[src/rtl/wm_led_pkg.sv]
// Shared types and default timing for the washing-machine LED panel sequencer.
// Red LED vectors are packed {wash, rinse, dry, repeat, water_height, hot_cold}.
package wm_led_pkg;

  typedef enum logic [2:0] {S_WATER, S_TEMP, S_WASH, S_RINSE, S_DRY, S_DONE} state_e;
  typedef enum logic [1:0] {HIGH, MID, LOW} water_e;
  typedef enum logic [1:0] {HOT_ONLY, COLD_ONLY, HOT_COLD} temp_e;

  localparam int unsigned DEF_STEP_CYCLES = 125_000_000;
  localparam int unsigned DEF_WASH_STEPS  = 3;
  localparam int unsigned DEF_RINSE_STEPS = 2;
  localparam int unsigned DEF_RINSE_COUNT = 2;
  localparam int unsigned DEF_DRY_STEPS   = 2;

  localparam int unsigned RED_WASH   = 5;
  localparam int unsigned RED_RINSE  = 4;
  localparam int unsigned RED_DRY    = 3;
  localparam int unsigned RED_REPEAT = 2;
  localparam int unsigned RED_WATER  = 1;
  localparam int unsigned RED_TEMP   = 0;

  // Green LED patterns: water {high, mid, low}, temperature {hot, cold, hot+cold}.
  function automatic logic [2:0] water_leds(input water_e w);
    case (w)
      HIGH:    return 3'b100;
      MID:     return 3'b010;
      LOW:     return 3'b001;
      default: return 3'b000;
    endcase
  endfunction

  function automatic logic [2:0] temp_leds(input temp_e t);
    case (t)
      HOT_ONLY:  return 3'b100;
      COLD_ONLY: return 3'b010;
      HOT_COLD:  return 3'b001;
      default:   return 3'b000;
    endcase
  endfunction

endpackage

[src/rtl/wm_led_panel_step_timer.sv]
// Step prescaler: counts 0..STEP_CYCLES-1 and pulses o_tick on the terminal count.
module wm_step_timer #(
  parameter int unsigned STEP_CYCLES = 10,
  localparam int unsigned TW = (STEP_CYCLES > 1) ? $clog2(STEP_CYCLES) : 1
) (
  input  logic          i_clk,
  input  logic          i_rst_n,
  output logic          o_tick,
  output logic [TW-1:0] o_timer
);

  localparam logic [TW-1:0] LAST = TW'(STEP_CYCLES - 1);

  logic [TW-1:0] r_timer;
  logic          w_last;

  assign w_last = (r_timer == LAST);

  always_ff @(posedge i_clk or negedge i_rst_n) begin
    if (!i_rst_n)    r_timer <= '0;
    else if (w_last) r_timer <= '0;
    else             r_timer <= r_timer + 1'b1;
  end

  assign o_tick  = w_last;
  assign o_timer = r_timer;

endmodule

[src/rtl/wm_led_panel.sv]
// Autonomous LED-panel program sequencer; all LEDs registered one cycle after the state.
// Optional macro WM_LED_BLINK_EN blinks the active-stage red LED in the first half of each step.
module wm_led_panel
  import wm_led_pkg::*;
#(
  parameter int unsigned STEP_CYCLES = DEF_STEP_CYCLES,
  parameter int unsigned WASH_STEPS  = DEF_WASH_STEPS,
  parameter int unsigned RINSE_STEPS = DEF_RINSE_STEPS,
  parameter int unsigned RINSE_COUNT = DEF_RINSE_COUNT,
  parameter int unsigned DRY_STEPS   = DEF_DRY_STEPS
) (
  input  logic clk,
  input  logic rstn,
  output logic red_led_wash,
  output logic red_led_rinse,
  output logic red_led_dry,
  output logic red_led_repeat,
  output logic red_led_water_height,
  output logic red_led_hot_cold,
  output logic green_led_water_high,
  output logic green_led_water_mid,
  output logic green_led_water_low,
  output logic green_led_hot_only,
  output logic green_led_cold_only,
  output logic green_led_hot_cold
);

`ifdef WM_LED_BLINK_EN
  localparam bit BLINK_EN = 1'b1;
`else
  localparam bit BLINK_EN = 1'b0;
`endif

  localparam int unsigned TW = (STEP_CYCLES > 1) ? $clog2(STEP_CYCLES) : 1;
  localparam logic [TW-1:0] HALF = TW'(STEP_CYCLES / 2);
  // Step/pass counters are 8 bits; stage lengths are small board constants.
  localparam logic [7:0] WASH_LAST  = 8'(WASH_STEPS - 1);
  localparam logic [7:0] RINSE_LAST = 8'(RINSE_STEPS - 1);
  localparam logic [7:0] DRY_LAST   = 8'(DRY_STEPS - 1);
  localparam logic [7:0] PASS_LAST  = 8'(RINSE_COUNT);

  logic          w_tick;
  logic [TW-1:0] w_timer;

  state_e     r_state, w_state_nx;
  logic [7:0] r_step,  w_step_nx;
  logic [7:0] r_pass,  w_pass_nx;
  water_e     r_water, w_water_nx;
  temp_e      r_temp,  w_temp_nx;

  logic [5:0] w_red, w_green;
  logic [5:0] r_red, r_green;

  wm_step_timer #(.STEP_CYCLES(STEP_CYCLES)) u_timer (
    .i_clk   (clk),
    .i_rst_n (rstn),
    .o_tick  (w_tick),
    .o_timer (w_timer)
  );

  always_ff @(posedge clk or negedge rstn) begin
    if (!rstn) begin
      r_state <= S_WATER;
      r_step  <= '0;
      r_pass  <= 8'd1;
      r_water <= HIGH;
      r_temp  <= HOT_ONLY;
    end else begin
      r_state <= w_state_nx;
      r_step  <= w_step_nx;
      r_pass  <= w_pass_nx;
      r_water <= w_water_nx;
      r_temp  <= w_temp_nx;
    end
  end

  always_comb begin
    w_state_nx = r_state;
    w_step_nx  = r_step;
    w_pass_nx  = r_pass;
    w_water_nx = r_water;
    w_temp_nx  = r_temp;
    if (w_tick) begin
      case (r_state)
        S_WATER: w_state_nx = S_TEMP;
        S_TEMP: begin
          w_state_nx = S_WASH;
          w_step_nx  = '0;
        end
        S_WASH: begin
          if (r_step == WASH_LAST) begin
            w_state_nx = S_RINSE;
            w_step_nx  = '0;
            w_pass_nx  = 8'd1;
          end else w_step_nx = r_step + 8'd1;
        end
        S_RINSE: begin
          // A pass ends every RINSE_STEPS ticks; the last pass leaves the stage.
          if (r_step == RINSE_LAST) begin
            w_step_nx = '0;
            if (r_pass == PASS_LAST) begin
              w_state_nx = S_DRY;
              w_pass_nx  = 8'd1;
            end else w_pass_nx = r_pass + 8'd1;
          end else w_step_nx = r_step + 8'd1;
        end
        S_DRY: begin
          if (r_step == DRY_LAST) begin
            w_state_nx = S_DONE;
            w_step_nx  = '0;
          end else w_step_nx = r_step + 8'd1;
        end
        S_DONE: begin
          w_state_nx = S_WATER;
          w_step_nx  = '0;
          case (r_water)
            HIGH:    w_water_nx = MID;
            MID:     w_water_nx = LOW;
            default: begin
              w_water_nx = HIGH;
              case (r_temp)
                HOT_ONLY:  w_temp_nx = COLD_ONLY;
                COLD_ONLY: w_temp_nx = HOT_COLD;
                default:   w_temp_nx = HOT_ONLY;
              endcase
            end
          endcase
        end
        default: w_state_nx = S_WATER;
      endcase
    end
  end

  always_comb begin
    w_red   = '0;
    w_green = '0;
    case (r_state)
      S_WATER: begin
        w_red[RED_WATER] = 1'b1;
        w_green          = {water_leds(r_water), 3'b000};
      end
      S_TEMP: begin
        w_red[RED_TEMP] = 1'b1;
        w_green         = {water_leds(r_water), temp_leds(r_temp)};
      end
      S_WASH: begin
        w_red[RED_WASH] = 1'b1;
        w_green         = {water_leds(r_water), temp_leds(r_temp)};
      end
      S_RINSE: begin
        w_red[RED_RINSE]  = 1'b1;
        w_red[RED_REPEAT] = (r_pass >= 8'd2);
        w_green           = {water_leds(r_water), temp_leds(r_temp)};
      end
      S_DRY: begin
        w_red[RED_DRY] = 1'b1;
        w_green        = {water_leds(r_water), temp_leds(r_temp)};
      end
      default: ;
    endcase
    // Blinking darkens only the stage LED; repeat and greens stay steady.
    if (BLINK_EN && (w_timer >= HALF)) w_red = w_red & (6'b1 << RED_REPEAT);
  end

  always_ff @(posedge clk or negedge rstn) begin
    if (!rstn) begin
      r_red   <= '0;
      r_green <= '0;
    end else begin
      r_red   <= w_red;
      r_green <= w_green;
    end
  end

  assign {red_led_wash, red_led_rinse, red_led_dry, red_led_repeat,
          red_led_water_height, red_led_hot_cold} = r_red;
  assign {green_led_water_high, green_led_water_mid, green_led_water_low,
          green_led_hot_only, green_led_cold_only, green_led_hot_cold} = r_green;

endmodule

[config.mk]
export PLATFORM = asap7
export DESIGN_NAME = wm_led_panel
export DESIGN_NICKNAME = d
export VERILOG_FILES = /design/src/rtl/wm_led_pkg.sv /design/src/rtl/wm_led_panel_step_timer.sv /design/src/rtl/wm_led_panel.sv
export SDC_FILE = /design/constraint.sdc
export NUM_CORES = 1
export LEC_CHECK = 0
export CORE_MARGIN = 3
export CORE_UTILIZATION = 42
export CORNER = BC
export DETAILED_ROUTE_END_ITERATION = 10
export DONT_BUFFER_PORTS = 1
export SLEW_MARGIN = 20
export SYNTH_ARGS = -nofsm -noshare
export SYNTH_HDL_FRONTEND = slang
export SYNTH_SLANG_ARGS = --single-unit
export TNS_END_PERCENT = 30
[constraint.sdc]
# times in ps, capacitances in fF
create_clock -name clk -period 410 [get_ports clk]
set_clock_uncertainty 20 [all_clocks]
set_input_delay 61.5 -clock clk [delete_from_list [all_inputs] [get_ports clk]]
set_output_delay 61.5 -clock clk [all_outputs]
set_load 1 [all_outputs]
After elaboration in Yosys (flattened, before gate mapping)
Cells that the tools add are included.

Bits of input ports: 2. Register bits: 62. Logic and storage cells: 68.

Add/subtract/negate cells: 3. Bitwise logic cells: 1. $lt $le $gt $ge: 1. Eq/ne operators: 17. Reduce and logical (&&, ||, !) cells: 14. Multiplexer cells: 24.

Operator list (count): $mux 8 (5); $add 27x1->27 const B (1); $eq 27x27->1 const B (1); $mux 27 (1); $pmux 8 s3 (1); $pmux 3 s3 (2); $add 8x1->8 const B (2); $eq 8x2->1 const B (2); $pmux 8 s2 (1); $pmux 3 s5 (1); $mux 3 (4); $pmux 6 s2 (1); $eq 8x1->1 const B (1); $ge 8x2->1 const B (1); $ne 2x2->1 const B (4); $pmux 2 s2 (2); $eq 3x2->1 const B (2); $eq 3x3->1 const B (2); $mux 1 (6); $reduce_or 2->1 (3); $reduce_and 5->1 (1); $eq 2x1->1 const B (2); $eq 2x2->1 const B (2); $logic_not 2->1 (2); other kinds (9) (10).

Longest topological paths before layout
Gate-level depths: netlist of the first run.

Depth in word-level cells: 4. Mapped depth: 8. Gate-level depth less buffers: 6.

Hierarchy
Synthesis of the first run repeated with hierarchy kept, for this count alone.

Cells, all modules: 329. Area, all modules: 47.720 um^2.

By module, submodules not included: wm_led_panel (area an instance 26.827 um^2, cells each 184, seq. area each 13.268 um^2, instances 1); wm_step_timer (area an instance 20.893 um^2, cells each 145, seq. area each 10.235 um^2, instances 1).

Worst setup path before layout of the first run
No wires, ideal clock.

Kind: flip-flop to flip-flop. From: register u_timer.r_timer[1] (netlist: u_timer.o_timer[1]). To: register u_timer.r_timer[22] (netlist: u_timer.o_timer[22]). Library setup time: 14.8 ps. Slack: 142.4 ps. Required time: 375.2 ps. Cell stages (with the launch flop): 8. Path buffers: 1. Data arrival time: 232.7 ps. Period minus slack after synthesis: 267.6 ps. Cells stage by stage: DFFASRHQNx1 -> OR5x1 -> BUFx6f -> OR3x2 -> OR3x2 -> OR4x1 -> OAI21x1 -> AND3x2.

Longest elaborated chain between the ends: 2. Elaborated cells on any way between the ends: 3. Classes of those cells: add/sub: 1; eq/ne: 1; mux: 1.

RTL lines: start, declared (line wm_led_panel_step_timer.sv:14) `logic [TW-1:0] r_timer;`; start signal, assigned (line wm_led_panel_step_timer.sv:22) `else r_timer <= r_timer + 1'b1;`; $add 27x1->27 or $eq 27x27->1 (tied branches) (line wm_led_panel_step_timer.sv:22, wm_led_panel_step_timer.sv:17); $mux 27 * (line wm_led_panel_step_timer.sv:21) `else if (w_last) r_timer <= '0;`.

Mark *: on every way between the ends. The rest lies on a longest branch, timed or not. A chain may end at the register's enable or synchronous reset.

Worst setup path after layout of the first run
From: register u_timer.r_timer[0] (netlist: u_timer.o_timer[0]). To: register u_timer.r_timer[22] (netlist: u_timer.o_timer[22]).

The elaborated chain is that of the path after synthesis.

==> results.py, run 1 <==
metrics = {
    "worst_setup_path": {
        "path_class": "reg2reg",
        "r2r-start": "u_timer.o_timer[0]",
        "crit_start": "u_timer.o_timer[0]",
        "max_stage_delay_ps": 55,
        "r2r_cells": 6,
        "cpMaxStageDelayCell": "DFFASRHQNx1",
        "startpoint_type": "flip-flop",
        "crit_chain": "OR5x1, OR3x2, OR3x2, OR4x1, OAI21x1, AND3x2",
        "critPathArrivalTime_ps": 300,
        "r2r-end": "u_timer.o_timer[22]",
        "crit_required_ps": 422,
        "crit_path_end_kind": "flip-flop",
        "r2r_slack_ps": 122,
        "cp_max_fo": 7,
        "crit_top_cell": "OR3x2",
    },
    "clocking": {
        "insertion_delay_ps": 46,
        "cts_tree": "built",
        "cts_root_buffer": "BUFx4",
        "cts_setup_buffers": 0,
        "cts_buffers": 9,
        "cts.sinks": 62,
        "cts.hold.buffers_added": 1,
        "cts_buffer_depth": 2,
        "cts.reportedPaths.clkPinSlew_ps": 15,
        "cts_resized": 0,
        "htreeDepth": 3,
    },
    "routing": {
        "vias": 2992,
        "drtIter0Drc": 57,
        "routed_wl_um": 802,
        "wl_per_cell_um": 1.74,
        "detail-route-antenna-nets": 0,
        "drc": 0,
        "dr.pass1.iters": 2,
        "viasPerCell": 6.49,
    },
    "min_path": {
        "whs_path_depth": 0,
        "hp-start": "u_timer.o_timer[0]",
        "hold_class": "reg2reg",
        "hold_path_end": "u_timer.o_timer[0]",
    },
    "global_routing": {
        "grt_pass1_vias": 2742,
        "overflow": 0,
        "grt_util_all_layers_pct": 3.56,
        "grt_first_pass_wirelength_um": 1320,
        "grt_max_degree": 63,
    },
    "synth": {
        "synth_cells": 317,
        "synth.area.top_cells": "DFFASRHQNx1 (49%), XOR2x2 (4.0%), OAI21x1 (3.6%), NAND2x1 (3.4%), INVx1 (3.2%)",
        "postSynth.asyncResetShare_pct": 100,
        "ys.flop_type": "DFFASRHQNx1",
        "synth_xor_xnor_area_share_pct": 6.67,
        "syn_area_per_cell_um2": 0.152,
        "synth_fa_ha_area_share_pct": 0,
        "synth_cell_types": 36,
        "synth_comb_area_leader": "simple AND/OR/NAND/NOR gates",
        "yosys.area.top_type": "DFFASRHQNx1",
        "ys_seq_area_share_pct": 48.6,
        "ys_ff_latch": 62,
        "yosys_warnings": 1,
        "mappedNetlistArea_um2": 48.3,
        "synth-simple-area-share_pct": 26.8,
        "synth_compound_area_share_pct": 12.9,
        "synth_top_area_share_pct": 48.6,
    },
    "timing": {
        "period_minus_slack_ps": 288,
        "period_share_pct": 70.2,
        "fin_hold_ws_ps": 20.3,
        "worst_slew_pin_slew_ps": 207,
        "finalSetupViolCount": 0,
        "relSlewSlack_pct": 35.4,
        "finalHoldViolCount": 0,
        "fmax_mhz": 3470,
        "tns_ps": 0,
        "rsz0062_at_grt": "false",
        "drv_slew": 0,
    },
    "cells_and_area": {
        "fill_cells": 569,
        "drive_above_1_share_pct": 24.4,
        "area_delta_synth_final_pct": 11.9,
        "antenna_cells": 0,
        "final_nets": 382,
        "design_area_um2": 54.1,
    },
    "placement": {
        "dp_hpwl_um": 579,
        "port_buffers": 0,
        "placed_cell_area_um2": 52.4,
        "gp_congestion": 0.514,
    },
    "power": {
        "peakVddDrop_mv": 2.36,
        "cellLeakagePower_uw": 0.0259,
        "p_per_area_nw_per_um2": 5600,
        "power_uw": 303,
    },
    "floorplan": {
        "fp-row-count": 38,
        "start_util_pct": 44.1,
        "die_w_um": 16.7,
        "fp.dieH_um": 16.7,
        "core-area_um2": 110,
        "io_pins": 14,
        "die_area_um2": 280,
    },
    "run": {
        "maxCapViolations": 0,
    },
    "run_status": {
        "status": "finished, final reports clean",
    },
}
## power breakdown
group | internal (uW) | leakage (uW) | switching (uW) | total, uW
registers | 128 | 0.00632 | 0 | 128
logic | 0.180 | 0.0184 | 9.65 | 9.85
clock network | 83.8 | 0.00122 | 81.0 | 165
total | 212 | 0.0259 | 90.6 | 303
## layout by cell type (no fill, tap or decap), types with 3 or more instances in the layout
cell type     n
OR2x2        10
AND3x1       17
AND5x1        4
OAI21x1      15
TIEHIx1      62
AND4x1       14
AND2x2       17
OR3x1        13
OA211x2       6
DFFASRHQNx1  62
OAI22x1       6
NOR2x1       15
OR4x1         7
XOR2x2       12
INVx1        35
INVx3         3
NAND2x1      19
OR5x1         4
OA21x2       13
XNOR2x2       7
BUFx2         3
BUFx4         9
OR3x4         4
AOI21x1       3
AO21x1        9
## cell usage after synthesis, types with 2 or more instances
master,count
DFFASRHQNx1,62
OA21x2,13
AND3x2,2
AND4x1,14
XNOR2x2,7
BUFx2,8
AND3x1,17
XOR2x2,12
AND5x1,4
AO21x1,9
OAI22x1,6
OR3x2,2
OA211x2,6
OR3x4,4
OR3x1,13
NAND3x1,2
OAI21x1,15
AND2x2,17
AOI21x1,3
NAND2x1,19
OR4x1,7
INVx1,35
NOR2x1,15
OR2x2,10
OR5x1,4
## kinds of logic after synthesis
family / Yosys count
AO/OA/AOI/OAI: 55
AND/OR/NAND/NOR: 134
XOR/XNOR: 20
other: 1
buffers and inverters: 45
flip-flops: 62
## cell type report
type / count / area [um2] / area share [%]
clock buffer: 13 / 1.41 / 2.61
timing repair buffer: 1 / 0.0729 / 0.135
clock inverter: 3 / 0.219 / 0.404
inverter: 35 / 1.53 / 2.83
tap: 76 / 2.22 / 4.10
multi-input combinational: 209 / 22.4 / 41.5
tie: 62 / 2.71 / 5.01
sequential: 62 / 23.5 / 43.4
## how the worst max path moves through the flow
stage	endpoint	slack [ps]
after floorplan	u_timer.o_timer[22]	142
after global placement	u_timer.o_timer[22]	129
after detailed placement	u_timer.o_timer[22]	126
after CTS	u_timer.o_timer[22]	123
after global routing	u_timer.o_timer[22]	115
final	u_timer.o_timer[22]	122
## metrics by stage
stage               cells  util [%]  setup WS, ps
global placement      444      47.8           129
global route          461      49.3           115
finish                461      49.3           122
floorplan             378         -           142
CTS                   461      49.3           123
detailed placement    444      47.8           126
## routing by layer
layer	global-route usage [%]	vias up	wire [um]
M1	-	1153	-
M3	6.69	92	390
M7	0	-	0
M6	0	0	0
M4	0.997	22	40
M5	1.31	0	17
M2	8.33	1725	353
## registers in the layout (all words and copies together) (netlist names)
register and cells:
u_timer.o_timer 27, r_pass 8, r_step 8, r_green 6
r_red 6, r_state 3, r_temp 2, r_water 2
## critical path: cells and delay by family, from the launching register on
| kind | cells | cell delay [ps] |
|---|---|---|
| AO/OA/AOI/OAI | 1 | 11 |
| flip-flops | 1 | 55 |
| AND/OR/NAND/NOR | 5 | 185 |
Power figures use the tool's default switching activity.
==> run 2, diff against run 1 <==
Settings changed: ABC_AREA set to 1.
Clock period 410 ps to 290 ps, I/O delays scaled along.
==> run 2 against run 1 <==
  * Synthesized cell count rose by 33%
  * Hold slack worse by 7.4 ps
  * First-iteration DRC count is 37% lower
  * Critical path depth rose by 2
  * Worst setup slack got worse by 77 ps
  * Non-clock buffer count stayed put
  * Die area rose by 11%
  * Via count rose by 17%
  * Combinational power is 42% higher
  * Critical endpoint is now r_step[7]
  * Cell area increased by 17%
  * Global-route usage grew 0.42 points
  * Core utilization fell by 1.2 points
  * Largest power group unchanged
  * Critical path type unchanged
==> results.py, run 2 <==
metrics = {
    "synth": {
        "ys_seq_area_share_pct": 41.2,
        "postSynth.asyncResetShare_pct": 100,
        "ys_top_cells_by_count": "INVx1 (70), DFFASRHQNx1 (62), NAND2x1 (60)",
        "synth_top_area_share_pct": 41.2,
        "yosysMostFrequentCell": "INVx1",
        "synth_cells": 421,
        "syn_area_per_cell_um2": 0.136,
        "synth_cell_types": 31,
        "synth.area.top_cells": "DFFASRHQNx1 (41%), OAI21x1 (10%), NAND2x1 (9.2%), NOR2x1 (7.7%), INVx1 (5.4%)",
        "mappedNetlistArea_um2": 57.1,
        "yosys.area.top_type": "DFFASRHQNx1",
        "ys.flop_type": "DFFASRHQNx1",
        "ys_ff_latch": 62,
        "yosys_warnings": 1,
    },
    "power": {
        "p_per_area_nw_per_um2": 7070,
        "seqPwrFrac_pct": 40.5,
        "pwr-share-clk_pct": 56.4,
        "switchingPower_uw": 141,
        "p_int_uw": 307,
        "peakVddDrop_mv": 2.14,
        "p_sw_share_pct": 31.6,
        "cellLeakagePower_uw": 0.0301,
        "combPwrFrac_pct": 3.1,
    },
    "placement": {
        "dp_hpwl_um": 709,
        "gp_congestion": 0.543,
        "port_buffers": 0,
    },
    "routing": {
        "drtIter0Drc": 36,
        "drc": 0,
        "m4WireLength_um": 51,
        "dr.pass1.iters": 2,
        "route.m3.wl_um": 443,
        "wl_per_cell_um": 1.63,
        "detail-route-antenna-nets": 0,
        "m2_length_um": 426,
        "viasPerCell": 6.05,
        "vias": 3489,
        "routed_wl_um": 938,
    },
    "cells_and_area": {
        "layout_commonest_cell": "INVx1",
        "drive_above_1_share_pct": 14.8,
        "fill_cells": 719,
        "final_nets": 490,
        "fin_util_pct": 48.1,
        "seqCellArea_um2": 23.5,
        "antenna_cells": 0,
        "mostFrequentLayoutCells": "INVx1 (70), DFFASRHQNx1 (62), TIEHIx1 (62), NAND2x1 (60), NOR2x1 (50)",
        "largest_register_ffs": 27,
        "multi_input_comb_area_um2": 29.8,
        "area_delta_synth_final_pct": 11.0,
    },
    "min_path": {
        "hold_class": "in2async",
    },
    "run": {
        "maxCapViolations": 0,
    },
    "clocking": {
        "cts_buffer_depth": 2,
        "cts_tree": "built",
        "cts.sinks": 62,
        "cts.reportedPaths.clkPinSlew_ps": 17,
        "cts_buffers": 9,
        "cts_root_buffer": "BUFx4",
        "cts.hold.buffers_added": 1,
        "insertion_delay_ps": 47,
        "cts_setup_buffers": 0,
        "htreeDepth": 3,
        "cts_resized": 0,
    },
    "timing": {
        "finalSetupViolCount": 0,
        "period_share_pct": 84.5,
        "tns_ps": 0,
        "relSlewSlack_pct": 32.9,
        "period_minus_slack_ps": 245,
        "drv_slew": 0,
        "fmax_mhz": 4080,
        "worst_slew_pin_slew_ps": 215,
        "finalHoldViolCount": 0,
        "rsz0062_at_grt": "false",
    },
    "run_status": {
        "status": "finished, final reports clean",
    },
    "worst_setup_path": {
        "critical_path.top_delay_family": "simple AND/OR/NAND/NOR gates",
        "crit_chain": "NOR2x1, INVx1, NOR2x1, NAND3x1, NOR3x2, NAND2x2, NAND2x1, OAI21x1",
        "crit_required_ps": 302,
        "r2r-start": "u_timer.o_timer[14]",
        "path_class": "reg2reg",
        "r2r_slack_ps": 45,
        "crit_top_cell": "NOR2x1",
        "critPathBufInv": 1,
        "r2r-end": "r_step[7]",
        "r2r_cells": 8,
        "crit_path_end_kind": "flip-flop",
        "critPathArrivalTime_ps": 257,
        "startpoint_type": "flip-flop",
        "cp_max_fo": 15,
        "max_stage_delay_ps": 67,
        "cpMaxStageDelayCell": "DFFASRHQNx1",
    },
    "global_routing": {
        "grt_max_degree": 63,
        "overflow": 0,
        "grt_util_all_layers_pct": 3.98,
        "grt_pass1_vias": 3336,
        "grt_first_pass_wirelength_um": 1610,
    },
    "floorplan": {
        "fp.dieH_um": 17.7,
        "fp-row-count": 42,
        "start_util_pct": 43.4,
        "die_w_um": 17.7,
        "die_area_um2": 312,
        "core-area_um2": 132,
        "io_pins": 14,
    },
}
==> run 2: cell types whose count changed after synthesis, sizes merged, moves of 9 or more <==
cell,previous run,this run
OAI21,15,49
NAND2,20,66
INV,35,71
OR2,11,2
NOR2,15,53
OR3,19,1
OA21,13,3
==> run 2: layer usage <==
layer	global-route usage [%]	vias to the layer above	part of all wire (%)
M7	0	-	0
M5	1.13	0	1.7
M4	1.30	19	5.4
M3	7.29	101	47
M6	0	0	0
M1	-	1396	-
M2	9.67	1973	45
==> run 2: worst max-delay path by stage <==
stage,startpoint,endpoint,slack [ps],cells past startpoint
2_1_floorplan,u_timer.o_timer[0],r_step[7],63,9
3_3_place_gp,u_timer.o_timer[0],r_step[5],51,8
3_5_place_dp,u_timer.o_timer[0],r_step[6],48,8
4_1_cts,u_timer.o_timer[14],r_step[7],46,8
5_1_grt,u_timer.o_timer[14],r_step[7],33,8
6_report,u_timer.o_timer[14],r_step[7],45,8
==> run 2: worst reg2reg max path, delay by kind of cell, from the launching register on <==
kind	cells	stage delay, ps
buffers and inverters	1	12
AND/OR/NAND/NOR	6	124
AO/OA/AOI/OAI	1	8
flip-flops	1	67
==> run 2: power groups by stage <==
stage	Combinational, uW	Sequential, uW	Clock [uW]
global route	15.6	181	268
floorplan	7.37	187	0
detailed placement	7.37	187	0
global placement	7.37	187	0
CTS	14.0	181	258
finish	14.0	181	253
==> run 2: layout make-up <==
class | count | share of cell area (%)
Clock buffer | 12 | 2.21
Clock inverter | 4 | 0.552
Inverter | 71 | 4.92
Multi-Input combinational cell | 281 | 47.0
Sequential cell | 62 | 37.1
Tap cell | 84 | 3.86
Tie cell | 62 | 4.28
Timing Repair Buffer | 1 | 0.115
==> run 2: kinds of logic (layout without fill, tap and decap cells) <==
group                  Yosys count  in the layout  share of synthesized area [%]
AO/OA/AOI/OAI                   77             77                           14.9
XOR/XNOR                        16             16                           4.49
buffers and inverters           77             88                           6.61
flip-flops                      62             62                           41.2
other                            1             62                         0.0766
AND/OR/NAND/NOR                188            188                           32.8
==> run 2: through the flow <==
step	hold WS, ps	area, um2	instances	worst slack, ps	total power [uW]
CTS	20.0	63.4	577	45.9	453
global placement	15.3	61.6	560	51.3	194
finish	13.0	63.4	577	45.0	448
detailed placement	14.9	61.6	560	48.3	194
global route	17.9	63.4	577	33.0	465
floorplan	-2.29	59.8	482	62.9	194
==> run 3, diff against run 2 <==
Clock period 290 ps to 200 ps, I/O delays scaled along.
==> run 3 against run 2 <==
  * The run now ends with setup timing unresolved
  * Sequential power up 45%
  * Routed wire length up 13%
  * Power up 43%
  * Sequential cell count unchanged
  * Clock power up 41%
  * Combinational power up 46%
  * Core utilization up 8.4 points
  * Cell count up 19%
  * Critical path depth down 1
  * Cell area up 17%
  * First-iteration DRC count up 25%
  * Largest power group unchanged
==> results.py, run 3 (synthesized netlist as in run 2, its figures left out) <==
metrics = {
    "placement": {
        "dp_hpwl_um": 818,
        "gp_congestion": 0.556,
        "port_buffers": 0,
    },
    "routing": {
        "vias": 4024,
        "routed_wl_um": 1060,
        "viasPerCell": 5.86,
        "wl_per_cell_um": 1.54,
        "drc": 0,
        "detail-route-antenna-nets": 0,
        "dr.pass1.iters": 3,
        "route.m3.wl_um": 545,
        "m4WireLength_um": 57,
        "m2_length_um": 434,
        "top_layer_used": "M5",
        "drtIter0Drc": 45,
    },
    "global_routing": {
        "overflow": 0,
        "grt_first_pass_wirelength_um": 1790,
        "grt_pass1_vias": 3916,
        "grt_max_degree": 63,
        "grt_util_all_layers_pct": 4.43,
    },
    "worst_setup_path": {
        "r2r-start": "u_timer.o_timer[17]",
        "cp_max_fo": 8,
        "crit_start": "u_timer.o_timer[17]",
        "path_class": "reg2reg",
        "r2r_slack_ps": -10,
        "crit_path_end": "r_pass[0]",
        "cpMaxStageDelayCell": "DFFASRHQNx1",
        "critPathArrivalTime_ps": 232,
        "r2r_cells": 7,
        "r2r-end": "r_pass[0]",
        "startpoint_type": "flip-flop",
        "crit_top_cell": "NOR2x1",
        "max_stage_delay_ps": 46,
        "crit_chain": "NOR2x1, NAND2x1, NOR2x1, NAND3x1, NOR3x1, NAND2x2, OAI21x1",
        "crit_path_end_kind": "flip-flop",
        "crit_required_ps": 222,
    },
    "timing": {
        "finalSetupViolCount": 37,
        "drv_slew": 0,
        "rsz0062_at_grt": "true",
        "period_minus_slack_ps": 210,
        "fmax_mhz": 4760,
        "fin_ws_ps": -10.2,
        "finalHoldViolCount": 0,
        "relSlewSlack_pct": 34.9,
        "worst_slew_pin_slew_ps": 208,
        "period_share_pct": 105,
    },
    "cells_and_area": {
        "largest_register_ffs": 27,
        "fill_cells": 733,
        "final_nets": 600,
        "seqCellArea_um2": 23.5,
        "mostFrequentLayoutCells": "BUFx3 (102), INVx1 (67), DFFASRHQNx1 (62), TIEHIx1 (62), NAND2x1 (52)",
        "layout_commonest_cell": "BUFx3",
        "antenna_cells": 0,
        "fin_util_pct": 56.5,
        "multi_input_comb_area_um2": 31.1,
        "area_delta_synth_final_pct": 30.4,
        "drive_above_1_share_pct": 32.8,
    },
    "power": {
        "cellLeakagePower_uw": 0.0469,
        "peakVddDrop_mv": 3.10,
        "power_uw": 639,
        "p_per_area_nw_per_um2": 8580,
    },
    "floorplan": {
        "fp.dieH_um": 17.7,
        "start_util_pct": 43.4,
        "fp-row-count": 42,
        "io_pins": 14,
        "core-area_um2": 132,
        "die_area_um2": 312,
        "die_w_um": 17.7,
    },
    "min_path": {
        "hold_class": "in2async",
    },
    "clocking": {
        "htreeDepth": 3,
        "cts.sinks": 62,
        "insertion_delay_ps": 47,
        "cts_root_buffer": "BUFx4",
        "cts.reportedPaths.clkPinSlew_ps": 18,
        "cts_buffers": 9,
        "cts_tree": "built",
        "cts_buffer_depth": 2,
    },
    "run": {
        "maxCapViolations": 0,
    },
    "run_status": {
        "failed_checks": "setup timing",
        "status": "finished with violations",
    },
}
-- run 3: area by class of cell --
type	instances	share of cell area [%]
timing repair buffer	109	13.3
multi-input combinational	283	41.7
clock buffer	10	1.55
tap	84	3.29
tie	62	3.64
inverter	71	4.25
clock inverter	6	0.705
sequential	62	31.6
-- run 3: worst min path at each step --
stage | startpoint | endpoint | slack [ps] | cells after the start
CTS | rstn | r_green[3] | 6 | 1
global placement | rstn | r_green[4] | 0.3 | 0
detailed placement | rstn | r_green[3] | 1 | 0
floorplan | rstn | r_pass[0] | -16 | 0
finish | rstn | r_temp[0] | 1 | 1
global route | rstn | r_green[4] | 7 | 1
-- run 3: timing repair --
item	in CTS	in global routing
pin swaps	16	9
setup buffers	9	3
endpoints found under the hold margin	62	0
hold buffers	1	0
resized for setup	12	5
endpoints found under the setup margin	40	41
gates cloned	2	0
-- run 3: per-stage QoR --
stage                     cell area (um2)  hold WS, ps  setup slack [ps]  setup TNS, ps  cells
after floorplan                      59.9        -15.8             -24.9           -631    482
after global placement               70.5        0.299             -13.1           -329    656
after detailed placement             70.5         1.06             -17.4           -447    656
after CTS                            73.9         5.92             -9.48           -258    684
after global routing                 74.4         7.00             -19.5           -570    687
final                                74.4         1.33             -10.2           -248    687
-- run 3: critical path: cells and delay by family, from the launching register on --
| kind | cells | cell delay, ps |
|---|---|---|
| compound gates | 1 | 10 |
| simple gates | 6 | 124 |
| flops | 1 | 46 |
-- run 3: layer usage --
| metal | track usage [%] | up-vias |
|---|---|---|
| M1 | - | 1618 |
| M2 | 9.67 | 2254 |
| M3 | 9.26 | 125 |
| M4 | 1.11 | 27 |
| M5 | 1.33 | 0 |
| M6 | 0 | 0 |
| M7 | 0 | - |
-- run 3: report_power, final --
part,internal [uW],switching [uW]
clock,160,195
combinational,0.370,20.1
sequential,263,0
total,423,215
